This run uses the IHP SG13G2 PDK with a modified .lib file. The gates' delay, capacitance and power values were changed, so the results differ from those of the original IHP SG13G2. The other PDK files (.lef, .gds, wire RC) are unchanged.

`config.mk`:
```
export PLATFORM = ihp-sg13g2
export DESIGN_NAME = mux_scan
export DESIGN_NICKNAME = d
export VERILOG_FILES = /design/src/rtl/mux_scan.sv
export SDC_FILE = /design/constraint.sdc
export NUM_CORES = 1
export LEC_CHECK = 0
export ABC_AREA = 1
export BUFFER_PORTS_ARGS = -buffer_cell sg13g2_buf_4
export CAP_MARGIN = 20
export CORE_AREA = 18 18 81 84
export DETAILED_ROUTE_END_ITERATION = 10
export DIE_AREA = 0 0 99 102
export LIB_FILES = /design/modified/sg13g2_stdcell_typ_1p20V_25C.lib
export PLACE_DENSITY = 0.84
export SLEW_MARGIN = 25
export SYNTH_ARGS = -nofsm -noshare
export SYNTH_HDL_FRONTEND = slang
export SYNTH_SLANG_ARGS = --single-unit
```
`constraint.sdc`:
```
create_clock -name clk -period 1 [get_ports clk]
set_input_delay 0.1 -clock clk [delete_from_list [all_inputs] [get_ports clk]]
set_output_delay 0.1 -clock clk [all_outputs]
set_load 0.1 [all_outputs]
```
`src/rtl/mux_scan.sv`:
```
// rtl/mux_scan.sv - N-channel W-bit registered mux with direct select and time-division scan
// Scan mode walks ptr over all channels, holding each for DWELL enabled cycles.
module mux_scan #(
  parameter int WIDTH    = 8,
  parameter int CHANNELS = 4,
  parameter int DWELL    = 2,
  parameter int SEL_W    = $clog2(CHANNELS)
) (
  input  logic                      clk,
  input  logic                      rst_n,
  input  logic [CHANNELS*WIDTH-1:0] din,
  input  logic [SEL_W-1:0]          sel,
  input  logic                      mode,
  input  logic                      en,
  output logic [WIDTH-1:0]          out,
  output logic                      out_valid,
  output logic [SEL_W-1:0]          chan,
  output logic                      frame
);

  localparam int CNT_W = (DWELL > 1) ? $clog2(DWELL) : 1;
  localparam logic [SEL_W-1:0] PTR_LAST = SEL_W'(CHANNELS - 1);
  localparam logic [CNT_W-1:0] CNT_LAST = CNT_W'(DWELL - 1);

  logic [WIDTH-1:0] ch_data [CHANNELS];
  logic [SEL_W-1:0] ptr, ptr_next;
  logic [CNT_W-1:0] cnt, cnt_next;
  logic [SEL_W-1:0] dir_sel;
  logic [SEL_W-1:0] src;
  logic [WIDTH-1:0] src_data;
  logic             dwell_end;
  logic             scan_end;

  for (genvar i = 0; i < CHANNELS; i++) begin : g_ch
    assign ch_data[i] = din[i*WIDTH +: WIDTH];
  end

  always_comb begin
    // Out-of-range selects (non-power-of-2 CHANNELS) land on the last channel.
    dir_sel   = (sel > PTR_LAST) ? PTR_LAST : sel;
    src       = mode ? ptr : dir_sel;
    src_data  = ch_data[src];
    dwell_end = (cnt == CNT_LAST);
    scan_end  = dwell_end && (ptr == PTR_LAST);
    ptr_next  = ptr;
    cnt_next  = cnt;
    if (!mode) begin
      ptr_next = '0;
      cnt_next = '0;
    end else if (en) begin
      if (dwell_end) begin
        cnt_next = '0;
        ptr_next = (ptr == PTR_LAST) ? '0 : ptr + 1'b1;
      end else begin
        cnt_next = cnt + 1'b1;
      end
    end
  end

  always_ff @(posedge clk or negedge rst_n) begin
    if (!rst_n) begin
      ptr       <= '0;
      cnt       <= '0;
      out       <= '0;
      chan      <= '0;
      out_valid <= 1'b0;
      frame     <= 1'b0;
    end else begin
      ptr       <= ptr_next;
      cnt       <= cnt_next;
      out_valid <= en;
      frame     <= mode && en && scan_end;
      if (en) begin
        out  <= src_data;
        chan <= src;
      end
    end
  end

endmodule

```
`ihp-sg13g2_excerpts/config.mk`:
```
# From ihp-sg13g2/config.mk (excerpt)
# The design's config.mk overrides what is set with ?=.
export DONT_USE_CELLS += \
sg13g2_lgcp_1 \
sg13g2_sighold \
sg13g2_slgcp_1 \
sg13g2_dfrbp_2
export IO_PLACER_V ?= Metal2
export IO_PLACER_H ?= Metal3
export MIN_ROUTING_LAYER    ?= Metal2
export MAX_ROUTING_LAYER    ?= Metal5
```
`ihp-sg13g2_excerpts/tech.lef`:
```
# From ihp-sg13g2/lef/sg13g2_tech.lef (excerpt)
LAYER Metal2
  TYPE ROUTING ;
  DIRECTION VERTICAL ;
  PITCH 0.48 ;
  WIDTH 0.20 ;
END Metal2
LAYER Metal3
  TYPE ROUTING ;
  DIRECTION HORIZONTAL ;
  PITCH 0.42 ;
  WIDTH 0.20 ;
END Metal3
LAYER Metal4
  TYPE ROUTING ;
  DIRECTION VERTICAL ;
  PITCH 0.48 ;
  WIDTH 0.20 ;
END Metal4
LAYER Metal5
  TYPE ROUTING ;
  DIRECTION HORIZONTAL ;
  PITCH 0.42 ;
  WIDTH 0.20 ;
END Metal5
# From ihp-sg13g2/lef/sg13g2_stdcell.lef (excerpt)
SITE CoreSite
  CLASS CORE ;
  SIZE 0.48 BY 3.78 ;
END CoreSite
```
`ihp-sg13g2_excerpts/setRC.tcl`:
```
# From ihp-sg13g2/setRC.tcl (excerpt)
# kohm/um and pF/um, for estimates until the routed wires are extracted.
set_layer_rc -layer Metal2 -resistance 2.53519E-03 -capacitance 1.69121E-04
set_layer_rc -layer Metal3 -resistance 1.54329E-03 -capacitance 1.82832E-04
set_layer_rc -layer Metal4 -resistance 6.31424E-04 -capacitance 1.66454E-04
set_layer_rc -layer Metal5 -resistance 6.84051E-04 -capacitance 8.57431E-05
set_wire_rc -signal -resistance 2.07259E-03 -capacitance 1.73072E-04
set_wire_rc -clock -resistance 2.48603E-03 -capacitance 1.44812E-04
```
`ihp-sg13g2_excerpts/modified/cells.lib`:
```
/* Modified .lib (not the original IHP SG13G2 values) */
/* Excerpt of the modified library that the flow read. It holds, for a selection of cell families,
   the type with the most instances after synthesis of run 1. It also covers part of the worst setup
   path after layout of run 1. Delay tables are given for some arcs of that path, cut to the rows
   and columns near its slews and loads. Further tables are examples, with their first few index
   points only. Other cells, attributes and tables are omitted. */
/* /design/modified/sg13g2_stdcell_typ_1p20V_25C.lib (modified) */
library (sg13g2_stdcell_typ_1p20V_25C) {
  delay_model : table_lookup;
  capacitive_load_unit (1,pf);
  leakage_power_unit : "1pW";
  time_unit : "1ns";
  voltage_unit : "1V";
  nom_voltage : 1.2;
  power_lut_template (POWER_7x7ds1) {
    variable_1 : input_transition_time;
    variable_2 : total_output_net_capacitance;
  }
  lu_table_template (TIMING_DELAY_7x7ds1) {
    variable_1 : input_net_transition;
    variable_2 : total_output_net_capacitance;
  }
  power_lut_template (passive_POWER_7x1ds1) {
    variable_1 : input_transition_time;
  }
  cell (sg13g2_a21oi_1) {
    area : 9.072;
    cell_leakage_power : 77.8444;
    pin (Y) {
      direction : "output";
      function : "!((A1*A2)+B1)";
      timing () {
        related_pin : "A1";
        timing_sense : negative_unate;
        timing_type : combinational;
        cell_rise (TIMING_DELAY_7x7ds1) {
          index_1 ("0.0186, 0.0966, 0.174");
          index_2 ("0.001, 0.0234");
          values ( \
            "0.0516012, 0.196573", \
            "0.0799126, 0.232278", \
            "0.0954103, 0.262297" \
          );
        }
      }
    }
    pin (A1) {
      direction : "input";
      capacitance : 0.00325503;
      rise_capacitance : 0.00322479;
      fall_capacitance : 0.00328527;
    }
    pin (A2) {
      direction : "input";
      capacitance : 0.00329345;
      rise_capacitance : 0.00334349;
      fall_capacitance : 0.00324341;
    }
    pin (B1) {
      direction : "input";
      capacitance : 0.00310855;
      rise_capacitance : 0.0031847;
      fall_capacitance : 0.00303241;
    }
  }
  cell (sg13g2_and3_1) {
    area : 12.7008;
    cell_leakage_power : 167.195;
    pin (X) {
      direction : "output";
      function : "(A*B*C)";
      timing () {
        related_pin : "A";
        timing_sense : positive_unate;
        timing_type : combinational;
        cell_rise (TIMING_DELAY_7x7ds1) {
          index_1 ("0.0186, 0.0966, 0.174");
          index_2 ("0.001, 0.0234, 0.039");
          values ( \
            "0.0638293, 0.117511, 0.148724", \
            "0.086407, 0.140451, 0.171869", \
            "0.102843, 0.157976, 0.18941" \
          );
        }
      }
    }
    pin (A) {
      direction : "input";
      capacitance : 0.00266251;
      rise_capacitance : 0.00265503;
      fall_capacitance : 0.00266997;
    }
    pin (B) {
      direction : "input";
      capacitance : 0.00264013;
      rise_capacitance : 0.00268436;
      fall_capacitance : 0.0025959;
    }
    pin (C) {
      direction : "input";
      capacitance : 0.0026486;
      rise_capacitance : 0.00270544;
      fall_capacitance : 0.00259177;
    }
  }
  cell (sg13g2_buf_8) {
    area : 23.5872;
    cell_leakage_power : 574.933;
    pin (X) {
      direction : "output";
      function : "A";
      timing () {
        related_pin : "A";
        timing_sense : positive_unate;
        timing_type : combinational;
        cell_rise (TIMING_DELAY_7x7ds1) {
          index_1 ("0.0186, 0.0966, 0.174");
          index_2 ("0.001, 0.1872, 0.312");
          values ( \
            "0.0430202, 0.0991075, 0.132885", \
            "0.0721324, 0.129125, 0.162788", \
            "0.0910725, 0.149577, 0.183168" \
          );
        }
      }
    }
    pin (A) {
      direction : "input";
      capacitance : 0.00856578;
      rise_capacitance : 0.00870885;
      fall_capacitance : 0.00842272;
    }
  }
  cell (sg13g2_dfrbpq_1) {
    area : 48.9888;
    cell_leakage_power : 439.044;
    pin (Q) {
      direction : "output";
      function : "IQ";
      timing () {
        related_pin : "CLK";
        timing_sense : non_unate;
        timing_type : rising_edge;
        cell_fall (TIMING_DELAY_7x7ds1) {
          index_1 ("0.0186, 0.0966, 0.174");
          index_2 ("0.001, 0.0234, 0.039");
          values ( \
            "0.143485, 0.19448, 0.22667", \
            "0.178461, 0.229573, 0.261891", \
            "0.201975, 0.25306, 0.285342" \
          );
        }
      }
    }
    pin (CLK) {
      direction : "input";
      capacitance : 0.00368367;
      rise_capacitance : 0.00394924;
      fall_capacitance : 0.00337385;
      internal_power () {
        rise_power (passive_POWER_7x1ds1) {
          index_1 ("0.0186, 0.0966");
          values ( \
            "0.0110468, 0.0106605" \
          );
        }
      }
    }
    pin (D) {
      direction : "input";
      capacitance : 0.00188809;
      rise_capacitance : 0.00187467;
      fall_capacitance : 0.00190153;
    }
    pin (RESET_B) {
      direction : "input";
      capacitance : 0.00676526;
      rise_capacitance : 0.00677846;
      fall_capacitance : 0.00675425;
    }
    ff (IQ,IQN) {
      clear : "RESET_B'";
      clocked_on : "CLK";
      next_state : "D";
    }
  }
  cell (sg13g2_inv_1) {
    area : 5.4432;
    cell_leakage_power : 37.8019;
    pin (Y) {
      direction : "output";
      function : "!(A)";
      timing () {
        related_pin : "A";
        timing_sense : negative_unate;
        timing_type : combinational;
        cell_rise (TIMING_DELAY_7x7ds1) {
          index_1 ("0.0186, 0.0966, 0.174");
          index_2 ("0.001, 0.0234, 0.039");
          values ( \
            "0.0152179, 0.0628237, 0.0948214", \
            "0.0294767, 0.0942605, 0.127533", \
            "0.0365999, 0.119162, 0.156315" \
          );
        }
      }
    }
    pin (A) {
      direction : "input";
      capacitance : 0.00364166;
      rise_capacitance : 0.00370738;
      fall_capacitance : 0.00357595;
    }
  }
  cell (sg13g2_nand2_1) {
    area : 7.2576;
    cell_leakage_power : 51.9972;
    pin (Y) {
      direction : "output";
      function : "!(A*B)";
      internal_power () {
        related_pin : "B";
        rise_power (POWER_7x7ds1) {
          index_1 ("0.0186, 0.0966");
          index_2 ("0.001, 0.0234");
          values ( \
            "0.0017647, 0.00189817", \
            "0.00162669, 0.00177502" \
          );
        }
      }
    }
    pin (A) {
      direction : "input";
      capacitance : 0.00308795;
      rise_capacitance : 0.00313257;
      fall_capacitance : 0.00304332;
    }
    pin (B) {
      direction : "input";
      capacitance : 0.00318659;
      rise_capacitance : 0.00331275;
      fall_capacitance : 0.00306041;
    }
  }
  cell (sg13g2_nand3b_1) {
    area : 12.7008;
    pin (Y) {
      direction : "output";
      function : "!(!A_N*B*C)";
      timing () {
        related_pin : "A_N";
        timing_sense : positive_unate;
        timing_type : combinational;
        cell_rise (TIMING_DELAY_7x7ds1) {
          index_1 ("0.0186, 0.0966, 0.174");
          index_2 ("0.001, 0.0234, 0.039");
          values ( \
            "0.0527116, 0.11472, 0.156319", \
            "0.0848131, 0.147429, 0.189168", \
            "0.1052, 0.16824, 0.210035" \
          );
        }
      }
    }
    pin (A_N) {
      direction : "input";
      capacitance : 0.00237814;
      rise_capacitance : 0.0024102;
      fall_capacitance : 0.00234607;
    }
    pin (B) {
      direction : "input";
      capacitance : 0.00318121;
      rise_capacitance : 0.00329431;
      fall_capacitance : 0.0030681;
    }
    pin (C) {
      direction : "input";
      capacitance : 0.00319913;
      rise_capacitance : 0.00332893;
      fall_capacitance : 0.00306933;
    }
  }
  cell (sg13g2_nor2_1) {
    area : 7.2576;
    pin (Y) {
      direction : "output";
      function : "!(A+B)";
      timing () {
        related_pin : "B";
        timing_sense : negative_unate;
        timing_type : combinational;
        cell_fall (TIMING_DELAY_7x7ds1) {
          index_1 ("0.0186, 0.0966, 0.174");
          index_2 ("0.001, 0.0234");
          values ( \
            "0.0168928, 0.0567803", \
            "0.0332613, 0.0922314", \
            "0.0419986, 0.118701" \
          );
        }
      }
    }
    pin (A) {
      direction : "input";
      capacitance : 0.00437858;
      rise_capacitance : 0.00433754;
      fall_capacitance : 0.00441962;
    }
    pin (B) {
      direction : "input";
      capacitance : 0.00420345;
      rise_capacitance : 0.00430959;
      fall_capacitance : 0.00409729;
    }
  }
  cell (sg13g2_nor2_2) {
    area : 10.8864;
    pin (Y) {
      direction : "output";
      function : "!(A+B)";
      timing () {
        related_pin : "A";
        timing_sense : negative_unate;
        timing_type : combinational;
        cell_rise (TIMING_DELAY_7x7ds1) {
          index_1 ("0.0186, 0.0966");
          index_2 ("0.001, 0.0234, 0.039");
          values ( \
            "0.0303338, 0.0817763, 0.116701", \
            "0.0483006, 0.105411, 0.140949" \
          );
        }
      }
    }
    pin (A) {
      direction : "input";
      capacitance : 0.00835678;
      rise_capacitance : 0.00829094;
      fall_capacitance : 0.00842262;
    }
    pin (B) {
      direction : "input";
      capacitance : 0.00807022;
      rise_capacitance : 0.00828161;
      fall_capacitance : 0.00785881;
    }
  }
  cell (sg13g2_nor3_1) {
    area : 9.072;
    cell_leakage_power : 64.6572;
    pin (Y) {
      direction : "output";
      function : "!(A+B+C)";
      timing () {
        related_pin : "C";
        timing_sense : negative_unate;
        timing_type : combinational;
        cell_rise (TIMING_DELAY_7x7ds1) {
          index_1 ("0.0966, 0.174");
          index_2 ("0.001, 0.0234");
          values ( \
            "0.0615446, 0.219696", \
            "0.0742262, 0.243048" \
          );
        }
      }
      internal_power () {
        related_pin : "C";
        rise_power (POWER_7x7ds1) {
          index_1 ("0.0186, 0.0966");
          index_2 ("0.001, 0.0234, 0.039");
          values ( \
            "0.00330499, 0.00366853, 0.00366138", \
            "0.00315479, 0.00342985, 0.00344663" \
          );
        }
      }
    }
    pin (A) {
      direction : "input";
      capacitance : 0.00433581;
      rise_capacitance : 0.00427699;
      fall_capacitance : 0.00439462;
    }
    pin (B) {
      direction : "input";
      capacitance : 0.00435205;
      rise_capacitance : 0.00433822;
      fall_capacitance : 0.00436591;
    }
    pin (C) {
      direction : "input";
      capacitance : 0.00417421;
      rise_capacitance : 0.0042857;
      fall_capacitance : 0.00406273;
    }
  }
  cell (sg13g2_o21ai_1) {
    area : 9.072;
    cell_leakage_power : 92.4472;
    pin (Y) {
      direction : "output";
      function : "!((A1+A2)*B1)";
      timing () {
        related_pin : "A1";
        timing_sense : negative_unate;
        timing_type : combinational;
        cell_rise (TIMING_DELAY_7x7ds1) {
          index_1 ("0.0186, 0.0966, 0.174");
          index_2 ("0.001, 0.0234");
          values ( \
            "0.0601573, 0.201264", \
            "0.0858135, 0.230429", \
            "0.102496, 0.255389" \
          );
        }
      }
    }
    pin (A1) {
      direction : "input";
      capacitance : 0.00431558;
      rise_capacitance : 0.00443415;
      fall_capacitance : 0.00419702;
    }
    pin (A2) {
      direction : "input";
      capacitance : 0.00427597;
      rise_capacitance : 0.00451525;
      fall_capacitance : 0.00403668;
    }
    pin (B1) {
      direction : "input";
      capacitance : 0.00410833;
      rise_capacitance : 0.00422351;
      fall_capacitance : 0.00399314;
    }
  }
  cell (sg13g2_xor2_1) {
    area : 14.5152;
    cell_leakage_power : 229.173;
    pin (X) {
      direction : "output";
      function : "(A^B)";
      timing () {
        related_pin : "A";
        timing_sense : non_unate;
        timing_type : combinational;
        cell_rise (TIMING_DELAY_7x7ds1) {
          index_1 ("0.0186, 0.0966");
          index_2 ("0.001, 0.0234, 0.039");
          values ( \
            "0.0645988, 0.209734, 0.309136", \
            "0.0960736, 0.246144, 0.34587" \
          );
        }
      }
    }
    pin (A) {
      direction : "input";
      capacitance : 0.00586018;
      rise_capacitance : 0.00592992;
      fall_capacitance : 0.00579042;
    }
    pin (B) {
      direction : "input";
      capacitance : 0.00523832;
      rise_capacitance : 0.00532111;
      fall_capacitance : 0.00515554;
    }
  }
}
```
(results with the modified .lib)
After elaboration in Yosys (flattened, before gate mapping)
Index checks and enable logic that the tools add are counted.
{"block": "classes", "add_sub_neg": 2, "magnitude_cmp": 1, "bitwise": 1, "muxes": 11, "n_eq_ne": 3, "n_reduce_logical": 4}
{"operator": "$bmux 8 s2", "count": 1}
{"operator": "$mux 8", "count": 2}
{"operator": "$mux 2", "count": 5}
{"operator": "$ne 2x1->1 const B", "count": 2}
{"operator": "$ge 3x3->1 const B", "count": 1}
{"operator": "$logic_and 1x1->1", "count": 3}
{"operator": "$mux 1", "count": 3}
{"operator": "$not 2->3", "count": 1}
{"operator": "$add 2x1->2 const B", "count": 1}
{"operator": "$eq 2x2->1 const B", "count": 1}
{"operator": "$reduce_and 2->1", "count": 1}
{"operator": "$add 1x1->1 const B", "count": 1}
{"block": "word_totals", "regBits": 15, "out_inout_bits": 12}

Logic depth before layout (Yosys ltp)
Gate-level depths: netlist of run 1.
{"block": "logic_depth", "depth_word": 5, "ltp_mapped": 9, "mapped_depth_nobuf": 9}

Least setup slack after synthesis of run 1
OpenSTA, ideal clock, no wires.
{"block": "synth_timing", "path_type": "register to register", "start": "reg ptr[0]", "end": "reg out[1]", "t_arrival_ns": 0.671, "setup_ns": 0.118, "path_stages_with_launch": 7, "setup_slack_ns": 0.211, "required_ns": 0.882, "cell_sequence": "dfrbpq_1 -> nor2_2 -> nor2_2 -> buf_8 -> nand2b_1 -> nand3_1 -> nand3b_1"}
{"block": "synth_between", "elab_chain_len": 5}
{"item": "start: declaration", "line_no": "26", "source": "logic [SEL_W-1:0] ptr, ptr_next;"}
{"item": "start signal: assignment", "line_no": "69", "source": "ptr <= ptr_next;"}
{"item": "$mux 2", "line_no": "41", "source": "src = mode ? ptr : dir_sel;"}
{"item": "$not 2->3 (implied by the code)", "line_no": "42", "source": "src_data = ch_data[src];"}
{"item": "$bmux 8 s2", "line_no": "42"}
{"item": "$mux 8 (implied by the code) (2 in series)", "line_no": "42"}
{"item": "end signal: assignment", "line_no": "74", "source": "out <= src_data;"}
{"item": "end: declaration", "line_no": "15", "source": "output logic [WIDTH-1:0] out,"}
No other way between the ends. The select of a mux whose other input is x is not followed.
A chain may end at the register's enable or synchronous reset.

Final worst setup path of run 1
{"block": "layout_timing", "start": "reg ptr[1]", "end": "reg out[3]"}
The elaborated chain is that of the path after synthesis.

Use of the excerpt's cells after synthesis of run 1
{"cell_type": "nand2_1", "count": 16, "total_area_um2": 116.1}
{"cell_type": "dfrbpq_1", "count": 15, "total_area_um2": 734.8}
{"cell_type": "nor3_1", "count": 14, "total_area_um2": 127.0}
{"cell_type": "nor2_2", "count": 9, "total_area_um2": 98.0}
{"cell_type": "nand3b_1", "count": 8, "total_area_um2": 101.6}
{"cell_type": "inv_1", "count": 7, "total_area_um2": 38.1}
{"cell_type": "nor2_1", "count": 6, "total_area_um2": 43.5}
{"cell_type": "o21ai_1", "count": 3, "total_area_um2": 27.2}
{"cell_type": "a21oi_1", "count": 2, "total_area_um2": 18.1}
{"cell_type": "buf_8", "count": 1, "total_area_um2": 23.6}
{"cell_type": "xor2_1", "count": 1, "total_area_um2": 14.5}
{"cell_type": "and3_1", "count": 1, "total_area_um2": 12.7}
{"cell_type": "types not in the excerpt (8)", "count": 39, "total_area_um2": 382.8}
{"cell_type": "all cells", "count": 122, "total_area_um2": 1738.2}

Worst setup path after layout of run 1, arc by arc
Loads are pin plus wire capacitance. Wire resistance can move a delay away from a plain table lookup.
{"block": "layout_launch", "path_type": "register to register", "launch_clock_arrival_ns": 0.1315}
{"cell_type": "dfrbpq_1", "pins": "CLK -> Q", "edge_in_out": "rise -> fall", "input_wire_delay_ns": 0.0000, "input_slew_ns": 0.0382, "fanout": 3, "load_pF": 0.0161, "arc_delay_ns": 0.1865}
{"cell_type": "inv_1", "pins": "A -> Y", "edge_in_out": "fall -> rise", "input_wire_delay_ns": 0.0002, "input_slew_ns": 0.0533, "fanout": 2, "load_pF": 0.0111, "arc_delay_ns": 0.0463}
{"cell_type": "nor2_1", "pins": "B -> Y", "edge_in_out": "rise -> fall", "input_wire_delay_ns": 0.0001, "input_slew_ns": 0.0423, "fanout": 1, "load_pF": 0.0092, "arc_delay_ns": 0.0386}
{"cell_type": "nor2_2", "pins": "A -> Y", "edge_in_out": "fall -> rise", "input_wire_delay_ns": 0.0000, "input_slew_ns": 0.0299, "fanout": 6, "load_pF": 0.0304, "arc_delay_ns": 0.1007}
{"cell_type": "nand2_1", "pins": "A -> Y", "edge_in_out": "rise -> fall", "input_wire_delay_ns": 0.0005, "input_slew_ns": 0.1073, "fanout": 5, "load_pF": 0.0268, "arc_delay_ns": 0.1771}
{"cell_type": "nor3_1", "pins": "C -> Y", "edge_in_out": "fall -> rise", "input_wire_delay_ns": 0.0004, "input_slew_ns": 0.1579, "fanout": 1, "load_pF": 0.0083, "arc_delay_ns": 0.1256}
{"cell_type": "nand3b_1", "pins": "A_N -> Y", "edge_in_out": "rise -> rise", "input_wire_delay_ns": 0.0001, "input_slew_ns": 0.1175, "fanout": 1, "load_pF": 0.0038, "arc_delay_ns": 0.0982}
{"block": "layout_path_end", "t_arrival_ns": 0.9058, "required_ns": 1.0218, "setup_slack_ns": 0.1160}

(results with the modified .lib)
==> results of run 1 <==
## worst register-to-register path, stage by stage (launching register included)
cell      delay [ns]
dfrbpq_1        0.19
inv_1           0.05
nor2_1          0.04
nor2_2          0.10
nand2_1         0.18
nor3_1          0.13
nand3b_1        0.10
## cells in the mapped netlist
library cell  count  area (um2)
nand3_1           8        72.6
inv_4             2        21.8
buf_4             1        14.5
inv_1             7        38.1
nand2b_1         13         118
nor2_2            9        98.0
a21o_1            1        12.7
nor2b_1          10        90.7
nand2_1          16         116
nand2b_2          3        43.5
dfrbpq_1         15         735
buf_2             1        9.07
o21ai_1           3        27.2
a21oi_1           2        18.1
buf_8             1        23.6
and3_1            1        12.7
nand3b_1          8         102
xor2_1            1        14.5
nor3_1           14         127
nor2_1            6        43.5
## area by class of cell
| class | instances | area [um2] | area share [%] |
|---|---|---|---|
| Multi-Input combinational cell | 95 | 896 | 35.4 |
| Timing Repair Buffer | 58 | 778 | 30.8 |
| Sequential cell | 15 | 735 | 29.1 |
| Clock buffer | 6 | 59.9 | 2.37 |
| Inverter | 9 | 59.9 | 2.37 |
## per-layer routing
layer	global-route usage, %	vias up	part of all wire, %
Metal3	8.29	27	36
Metal4	0	0	4.1
Metal2	17.7	428	59
Metal5	0	-	0
Metal1	-	531	-
## cells by family after synthesis
| group | after synthesis |
|---|---|
| and+or+nand+nor | 88 |
| DFF | 15 |
| buffers and inverters | 12 |
| AOI/OAI and AO/OA | 6 |
| xor gates and xnor gates | 1 |
## power groups by stage
stage                     Combinational (mW)  Sequential [mW]  Clock [mW]
after floorplan                        0.276             1.26           0
after global placement                 0.777            0.983           0
after detailed placement               0.793            0.987           0
after CTS                              0.796            0.978       0.279
after global routing                   0.848            0.985       0.307
final                                  0.794            0.976       0.272
## cells in the final DEF (no fill, tap or decap), drive strengths merged
master   n
nand2   16
nand2b  16
a21oi    2
a21o     1
dfrbpq  15
nand3    8
nor2b   10
inv      9
buf     64
nor2    15
o21ai    3
xor2     1
and3     1
nand3b   8
nor3    14
## stage by stage
stage	hold slack, ns	area [um2]
after floorplan	0.130	1740
after global placement	0.260	2470
after detailed placement	0.259	2470
after CTS	0.115	2530
after global routing	0.0964	2530
final	0.123	2530
## registers in the layout, indices dropped and copies added, names as in the netlist
name and cells:
chan 2, cnt 1, frame 1, out 8
out_valid 1, ptr 2
## final timing paths
check,startpoint,endpoint,depth (start not counted)
max in group asynchronous,rst_n,out[3],2
setup / recovery,ptr[1],out[3],6
min in group clk,en,out_valid,2
setup reg to reg,ptr[1],out[3],6
hold / removal,rst_n,frame,1
hold reg to reg,chan[0],chan[0],2
==> out/summary.txt, run 1 <==
===========================================================================
Minimum clock period                                               0.884 ns
Post-Layout Cell Count                                                  183
Core area                                                          4010 um2
Net Switching                                                      0.732 mW
Post-CTS setup buffer count                                               0
Combinational group share of total power                              38.9%
Mux share of post-synthesis cell area                                    0%
Leak Pwr                                                            82.2 nW
Synth unique cells                                                       20
Chip width                                                            99 um
Final hold violation count                                                0
Vias in the first global route                                         1058
Worst Path Class, Setup                                          reg -> reg
DIE HEIGHT                                                           102 um
Per-cell via count in the routed design                                5.39
Final worst path period share                                         88.4%
Worst EP arrival                                                    0.91 ns
Total number of placement rows                                           17
Number of buffers created by CTS                                          5
Run status                                                     finished, final reports clean
Root buffer selected by CTS                                           buf_2
Antenna violation net count after detailed routing                        0
Total GRT Usage                                                       6.26%
CTS clk-pin slew, worst paths                                       0.04 ns
Area added between synthesis and finish                               45.5%
Worst VDD drop                                                      3860 uV
Antenna violations before repair                                          0
Critical path startpoint category                                  register
Synthesized-area fraction occupied by and/or/nand/nor cells           47.4%
Fraction of the mapped netlist area in compound gates                 3.34%
CTS Sinks                                                                15
Switching portion of total power                                      35.9%
Count of yosys warnings during synthesis                                  1
Total via count in the routed design                                    986
Total DRC errors in the routed layout                                     0
Worst Setup End Kind                                               register
First-pass detailed-route iteration total                                 4
Cell family with the largest share of critical-path delay      simple AND/OR/NAND/NOR gates
Xor and xnor fraction of the mapped netlist area                     0.835%
Starting density of the core                                          43.3%
R2R setup slack                                                     0.12 ns
Detailed-routing wirelength on Metal2                               2.50 mm
Unrepaired setup endpoints after global routing                       false
Post-synthesis average cell area                                   14.2 um2
MaxCap Viol Count                                                         0
DP Cell Count                                                           177
Cell type of the slowest stage on the worst timing path            dfrbpq_1
Number of slew-limit violations in the final report                       0
Tap cell count                                                            0
CTS tree                                                              built
Relative slew slack                                                   91.5%
Tightest Hold Check Type                                        in -> async
Maximum clock insertion buffer count                                      2
Worst slack after detailed placement                               0.124 ns
Overall overflow remaining after global route                             0
Fraction of power consumed by the clock network                       13.3%
DR WL Metal3                                                        1.53 mm
DR WL Metal4                                                         172 um
Dominant combinational cell family by area after synthesis     simple AND/OR/NAND/NOR gates
H-tree levels                                                             2
Synth Instances                                                         122
Mean routed wirelength per cell                                     23.0 um
Wire length of the first global-routing pass                        6.75 mm
Setup violators final                                                     0
Internal cell power                                                 1.31 mW
Number of buffer and inverter stages on the critical path                 1
Seq/Total Area, Yosys                                                 42.3%
Nets in the synthesized netlist                                         160
Maximum number of pins on one net before global-route repair              9
Slowest Stage Delay on Critical Path                                0.19 ns
Worst setup margin                                                 0.116 ns
Largest fanout on the critical path                                       6
Worst Tran Pin Value                                               0.212 ns
Combined area of all synthesized cells                             1740 um2
Count of port buffers added during placement                             49
ANT cells                                                                 0
Wirelength, routed                                                  4.20 mm
Share of layout cells above drive strength 1                          38.3%
Required arrival time at the worst endpoint                         1.02 ns
Power, Total                                                        2.04 mW
Max-fanout violation count                                                0
DP HPWL                                                             3.63 mm
Routability congestion estimate                                       0.499
Die ar.                                                           10100 um2
Number of top-level design ports                                         50
Insertion delay to the later sink of the worst-skew pair            0.14 ns
Hold-fix buffers at CTS                                                   0
PostCTS Resize Cnt                                                        0
PD cells                                                         808 nW/um2
Crit-path cells                                                inv_1 -> nor2_1 -> nor2_2 -> nand2_1 -> nor3_1 -> nand3b_1
Starting DRT DRC Count                                                   47
Core occupancy in the finished layout                                 63.1%
Sequential group share of total power                                 47.8%
Highest attainable clock frequency                                 1130 MHz
Filler cell count in the final layout                                   214
Number of synthesized register bits                                      15
Final setup skew                                                 0.00831 ns
# nets final                                                            222
Final total negative setup slack                                       0 ns
===========================================================================
No activity file was read; power rests on OpenSTA's default activity.
==> run 2, diff against run 1 <==
Settings changed: CORE_AREA 18 18 81 84 to default, CORE_UTILIZATION from default to 43, DIE_AREA 0 0 99 102 to default.
Clock period 1 ns to 0.8 ns, I/O delays scaled along.
(results with the modified .lib)
==> out/summary.txt, run 2 (synthesis gave the netlist of run 1 again) <==
===========================================================================
Area added between synthesis and finish                               53.8%
First-pass detailed-route iteration total                                 4   unchanged
DP HPWL                                                             3.59 mm   -1.0%
Metal4 Track Usage GR                                                    0%   unchanged
DIE HEIGHT                                                          98.6 um   -3.4%
CTS clk-pin slew, worst paths                                       0.05 ns   about the same
Share of layout cells above drive strength 1                          48.4%   +10 points
Relative slew slack                                                   93.4%   +1.9 points
Critical path startpoint category                                  register
Total via count in the routed design                                   1013   +2.7%
Number of flip-flops in the largest register                              8   unchanged
Leak Pwr                                                            69.0 nW   -16%
# nets final                                                            227   +2.3%
Tap cell count                                                            0   unchanged
Worst EP arrival                                                    0.78 ns   -0.13 ns
Final total negative setup slack                                       0 ns   unchanged
Final hold violation count                                                0   unchanged
Metal3 global-route usage                                             8.43%   +0.15 points
Antenna violations before repair                                          0   unchanged
ANT cells                                                                 0   unchanged
Total number of placement rows                                           16   -1
Count of port buffers added during placement                             49   unchanged
Insertion delay to the later sink of the worst-skew pair            0.14 ns   about the same
Per-cell via count in the routed design                                5.39   about the same
PD cells                                                         990 nW/um2   +23%
CTS tree                                                              built
Final setup skew                                                 0.00673 ns   -0.00158 ns
Vias in the first global route                                         1002   -5.3%
DP Cell Count                                                           179   +1.1%
Antenna violation net count after detailed routing                        0   unchanged
Startpoint of the lowest-slack register-to-register path             ptr[1]
Root buffer selected by CTS                                           buf_2
Total DRC errors in the routed layout                                     0   unchanged
Worst Path Class, Setup                                          reg -> reg
Wirelength, routed                                                  4.33 mm   +3.1%
Post-Layout Cell Count                                                  188   +2.7%
Starting density of the core                                          45.7%   +2.4 points
MaxCap Viol Count                                                         0   unchanged
Routability congestion estimate                                       0.531   +6.4%
Worst Tran Pin Value                                               0.166 ns   -0.0468 ns
Power, Total                                                        2.65 mW   +30%
Largest registers ranked by flip-flop count                    out (8), chan (2), ptr (2)
Number of buffers created by CTS                                          5   unchanged
Global routing usage on Metal2                                        18.5%   +0.78 points
Worst VDD drop                                                     11600 uV   +200%
Starting DRT DRC Count                                                   38   -19%
Wire length of the first global-routing pass                        6.52 mm   -3.4%
Mean routed wirelength per cell                                     23.0 um   +0.33%
Die ar.                                                            9720 um2   -3.8%
Total GRT Usage                                                       6.40%   +0.14 points
Maximum number of pins on one net before global-route repair              9   unchanged
Leading cell type in the layout, fill and taps excluded               buf_4
Filler cell count in the final layout                                   194   -9.3%
CTS Sinks                                                                15   unchanged
Hold-fix buffers at CTS                                                   0   unchanged
R2R setup slack                                                     0.05 ns   -0.07 ns
H-tree levels                                                             2   unchanged
Tightest Hold Check Type                                        in -> async
Minimum clock period                                               0.754 ns   -0.130 ns
Max-fanout violation count                                                0   unchanged
Core area                                                          3800 um2   -5.2%
Maximum clock insertion buffer count                                      2   unchanged
Required arrival time at the worst endpoint                         0.83 ns   -0.19 ns
Highest attainable clock frequency                                 1330 MHz   +17%
Reg2reg end                                                          out[0]
Run status                                                     finished, final reports clean
Setup violators final                                                     0   unchanged
Highest-count cells in the layout ignoring fill and taps       buf_4 (50), nand2_1 (15), nand2b_1 (13), dfrbpq_1 (13), buf_2 (12)
Worst Setup End Kind                                               register
Unrepaired setup endpoints after global routing                       false
Final hold slack                                                   0.134 ns   +0.0110 ns
Chip width                                                          98.6 um   -0.42%
Worst slack after detailed placement                             -0.0315 ns   -0.155 ns
Worst setup margin                                                0.0457 ns   -0.0703 ns
Final worst path period share                                         94.3%   +5.9 points
Register name with the most flops                                       out
Overall overflow remaining after global route                             0   unchanged
Routing layer with the top usage in global route                     Metal2
Number of top-level design ports                                         50   unchanged
Number of slew-limit violations in the final report                       0   unchanged
Count of cells along the worst register-to-register path                  9   +3
Largest fanout on the critical path                                       4   -2
===========================================================================
## run 2: cell count changes in the layout (fill, tap and decap cells not counted), sizes merged
cell	delta
buf	+5
## run 2: power by group
group	switching, mW	internal [mW]
clock network	0.196	0.146
registers	0.0497	1.18
logic	0.709	0.369
total	0.955	1.69
## run 2: worst max-delay path by stage
stage / startpoint / endpoint / slack, ns / depth (start not counted)
2_1_floorplan: ptr[0] / out[1] / 0.01 / 6
3_3_place_gp: ptr[1] / out[2] / -0.01 / 7
3_5_place_dp: ptr[1] / out[6] / -0.03 / 7
4_1_cts: ptr[1] / out[6] / 0.008 / 7
5_1_grt: ptr[1] / out[0] / 0.001 / 9
6_report: ptr[1] / out[0] / 0.05 / 9
## run 2: worst max-delay path, cell delays in order (launching register included)
cell	delay, ns
dfrbpq_2	0.18
inv_2	0.03
nor2_2	0.03
nor2_2	0.07
buf_8	0.07
nor2b_2	0.07
nand2_1	0.05
nand2_1	0.05
nor2b_1	0.04
nor2b_1	0.04
## run 2: per-layer routing
metal   up-vias  share of wire (%)  routed length, um
Metal3       38                 36               1550
Metal4        0                3.7                159
Metal2      436                 61               2620
Metal5        -                  0                  0
Metal1      539                  -                  -
## run 2: stage by stage
step           cell area [um2]  utilization [%]
3_5_place_dp              2500             65.6
3_3_place_gp              2500             65.6
5_1_grt                   2670             70.3
4_1_cts                   2570             67.7
6_report                  2670             70.3
2_1_floorplan             1740                -
## run 2: repair_timing
| item | CTS | global route |
|---|---|---|
| pin swaps | 2 | 4 |
| endpoints found under the setup margin | 5 | 8 |
| resized for setup | 0 | 18 |
| setup buffers | 2 | 1 |
## run 2: final cells by class
| type | count | area, um2 | area share, % |
|---|---|---|---|
| Sequential cell | 15 | 738 | 27.6 |
| Inverter | 9 | 61.7 | 2.31 |
| Clock buffer | 6 | 59.9 | 2.24 |
| Timing Repair Buffer | 63 | 858 | 32.1 |
| Multi-Input combinational cell | 95 | 954 | 35.7 |
==> run 3, diff against run 2 <==
Settings changed: CORE_AREA from default to 18 18 81 84, CORE_UTILIZATION 43 to default, DIE_AREA from default to 0 0 99 102.
Clock period 0.8 ns to 0.85 ns, I/O delays scaled along.
(results with the modified .lib)
==> out/summary.txt, run 3 (synthesis gave the netlist of run 1 again) <==
===========================================================================
MaxCap Viol Count                                                         0   unchanged
Leading cell type in the layout, fill and taps excluded               buf_4
Maximum number of pins on one net before global-route repair              9   unchanged
Minimum clock period                                               0.813 ns   +0.0583 ns
Worst Tran Pin Value                                               0.186 ns   +0.0203 ns
DP Cell Count                                                           178   -0.56%
DIE HEIGHT                                                           102 um   +3.5%
PD cells                                                         941 nW/um2   -5.0%
Per-cell via count in the routed design                                5.02   -6.9%
Final setup skew                                                 0.00505 ns   -0.00169 ns
First-pass detailed-route iteration total                                 4   unchanged
Starting density of the core                                          43.3%   -2.4 points
# nets final                                                            226   -0.44%
Total DRC errors in the routed layout                                     0   unchanged
Max-fanout violation count                                                0   unchanged
Net Switching                                                      0.871 mW   -8.8%
H-tree levels                                                             2   unchanged
Internal cell power                                                 1.56 mW   -7.7%
Starting DRT DRC Count                                                   47   +24%
Final hold slack                                                   0.117 ns   -0.0165 ns
Critical path startpoint category                                  register
Area added between synthesis and finish                               48.7%
Die ar.                                                           10100 um2   +3.9%
Largest registers ranked by flip-flop count                    out (8), chan (2), ptr (2)
CTS tree                                                              built
Count of port buffers added during placement                             49   unchanged
CTS Sinks                                                                15   unchanged
Relative slew slack                                                   92.6%   -0.81 points
Share of layout cells above drive strength 1                          40.6%   -7.8 points
Register name with the most flops                                       out
Worst Path Class, Setup                                          reg -> reg
Number of top-level design ports                                         50   unchanged
Combinational group share of total power                              39.4%   -1.4 points
Switching portion of total power                                      35.8%   -0.29 points
Worst EP arrival                                                    0.84 ns   +0.06 ns
Worst VDD drop                                                      4470 uV   -61%
Count of cells along the worst register-to-register path                  6   -3
CTS clk-pin slew, worst paths                                       0.04 ns   about the same
Root buffer selected by CTS                                           buf_2
Maximum clock insertion buffer count                                      2   unchanged
Total GRT Usage                                                       6.21%   -0.20 points
Leak Pwr                                                            80.4 nW   +17%
Wire length of the first global-routing pass                        6.67 mm   +2.3%
Core area                                                          4010 um2   +5.4%
Fraction of power consumed by the clock network                       13.3%   +0.4 points
Number of buffers created by CTS                                          5   unchanged
Worst Setup End Kind                                               register
Largest fanout on the critical path                                       4   unchanged
Tap cell count                                                            0   unchanged
Total via count in the routed design                                    938   -7.4%
Total number of placement rows                                           17   +1
Highest-count cells in the layout ignoring fill and taps       buf_4 (52), nand2_1 (14), nor3_1 (14), dfrbpq_1 (14), nand2b_1 (13)
Final hold violation count                                                0   unchanged
Sequential group share of total power                                 47.3%   +1.0 points
Hold-fix buffers at CTS                                                   0   unchanged
Setup violators final                                                     0   unchanged
ANT cells                                                                 0   unchanged
Unrepaired setup endpoints after global routing                       false
Post-Layout Cell Count                                                  187   -0.53%
Vias in the first global route                                         1026   +2.4%
Run status                                                     finished, final reports clean
Required arrival time at the worst endpoint                         0.88 ns   +0.05 ns
Number of slew-limit violations in the final report                       0   unchanged
Number of flip-flops in the largest register                              8   unchanged
Wirelength, routed                                                  4.13 mm   -4.7%
Insertion delay to the later sink of the worst-skew pair            0.14 ns   about the same
Antenna violation net count after detailed routing                        0   unchanged
Antenna violations before repair                                          0   unchanged
Filler cell count in the final layout                                   211   +8.8%
Final total negative setup slack                                       0 ns   unchanged
Tightest Hold Check Type                                        in -> async
Overall overflow remaining after global route                             0   unchanged
Final worst path period share                                         95.6%   +1.3 points
Highest attainable clock frequency                                 1230 MHz   -7.2%
DP HPWL                                                             3.55 mm   -0.93%
Routability congestion estimate                                       0.499   -6.0%
Mean routed wirelength per cell                                     22.1 um   -4.2%
Chip width                                                            99 um   +0.43%
===========================================================================
run 3: power groups by stage:
stage               Combinational [mW]  Clock (mW)  Sequential [mW]
detailed placement               0.935           0             1.16
global route                      1.03       0.365             1.16
CTS                              0.938       0.330             1.15
floorplan                        0.325           0             1.49
finish                           0.958       0.323             1.15
global placement                 0.917           0             1.16
run 3: repair_timing:
item | 4_1_cts | 5_1_grt
endpoints found under the setup margin | 1 | 7
gates resized for setup | 1 | 5
setup buffers | 0 | 3
pin swaps | 0 | 2
run 3: layer usage:
metal   GRT usage [%]  vias to the layer above  wire, um
Metal3           8.06                       10      1440
Metal2           17.8                      391      2660
Metal1              -                      537         -
Metal4              0                        0        28
Metal5              0                        -         0
run 3: final timing paths:
path | from | end | slack (ns)
setup / recovery | ptr[0] | out[6] | 0.04
hold / removal | rst_n | out[4] | 0.12
setup reg to reg | ptr[0] | out[6] | 0.04
hold reg to reg | ptr[1] | frame | 0.28
max in group asynchronous | rst_n | chan[0] | 0.50
min in group clk | en | out_valid | 0.16
run 3: through the flow:
| step | instance area [um2] | worst slack [ns] | util, % | total power [mW] |
|---|---|---|---|---|
| final | 2590 | 0.0374 | 64.5 | 2.43 |
| after global placement | 2480 | 0.0356 | 61.8 | 2.08 |
| after CTS | 2540 | 0.0195 | 63.3 | 2.42 |
| after floorplan | 1740 | 0.0607 | - | 1.81 |
| after detailed placement | 2480 | -0.0101 | 61.8 | 2.10 |
| after global routing | 2590 | 0.00624 | 64.5 | 2.55 |
run 3: layout make-up:
type	count	area, um2	share of cell area, %
flip-flops and latches	15	737	28.5
repair buffers	62	822	31.8
clock buffers	6	59.9	2.32
multi-input cells	95	907	35.1
inverters	9	59.9	2.32
run 3: worst max-delay path: stages (launching register included):
cell	delay, ns
dfrbpq_1	0.19
nor2_2	0.04
nor2_2	0.10
buf_1	0.11
nor2_2	0.03
nor3_1	0.12
nand3b_1	0.10
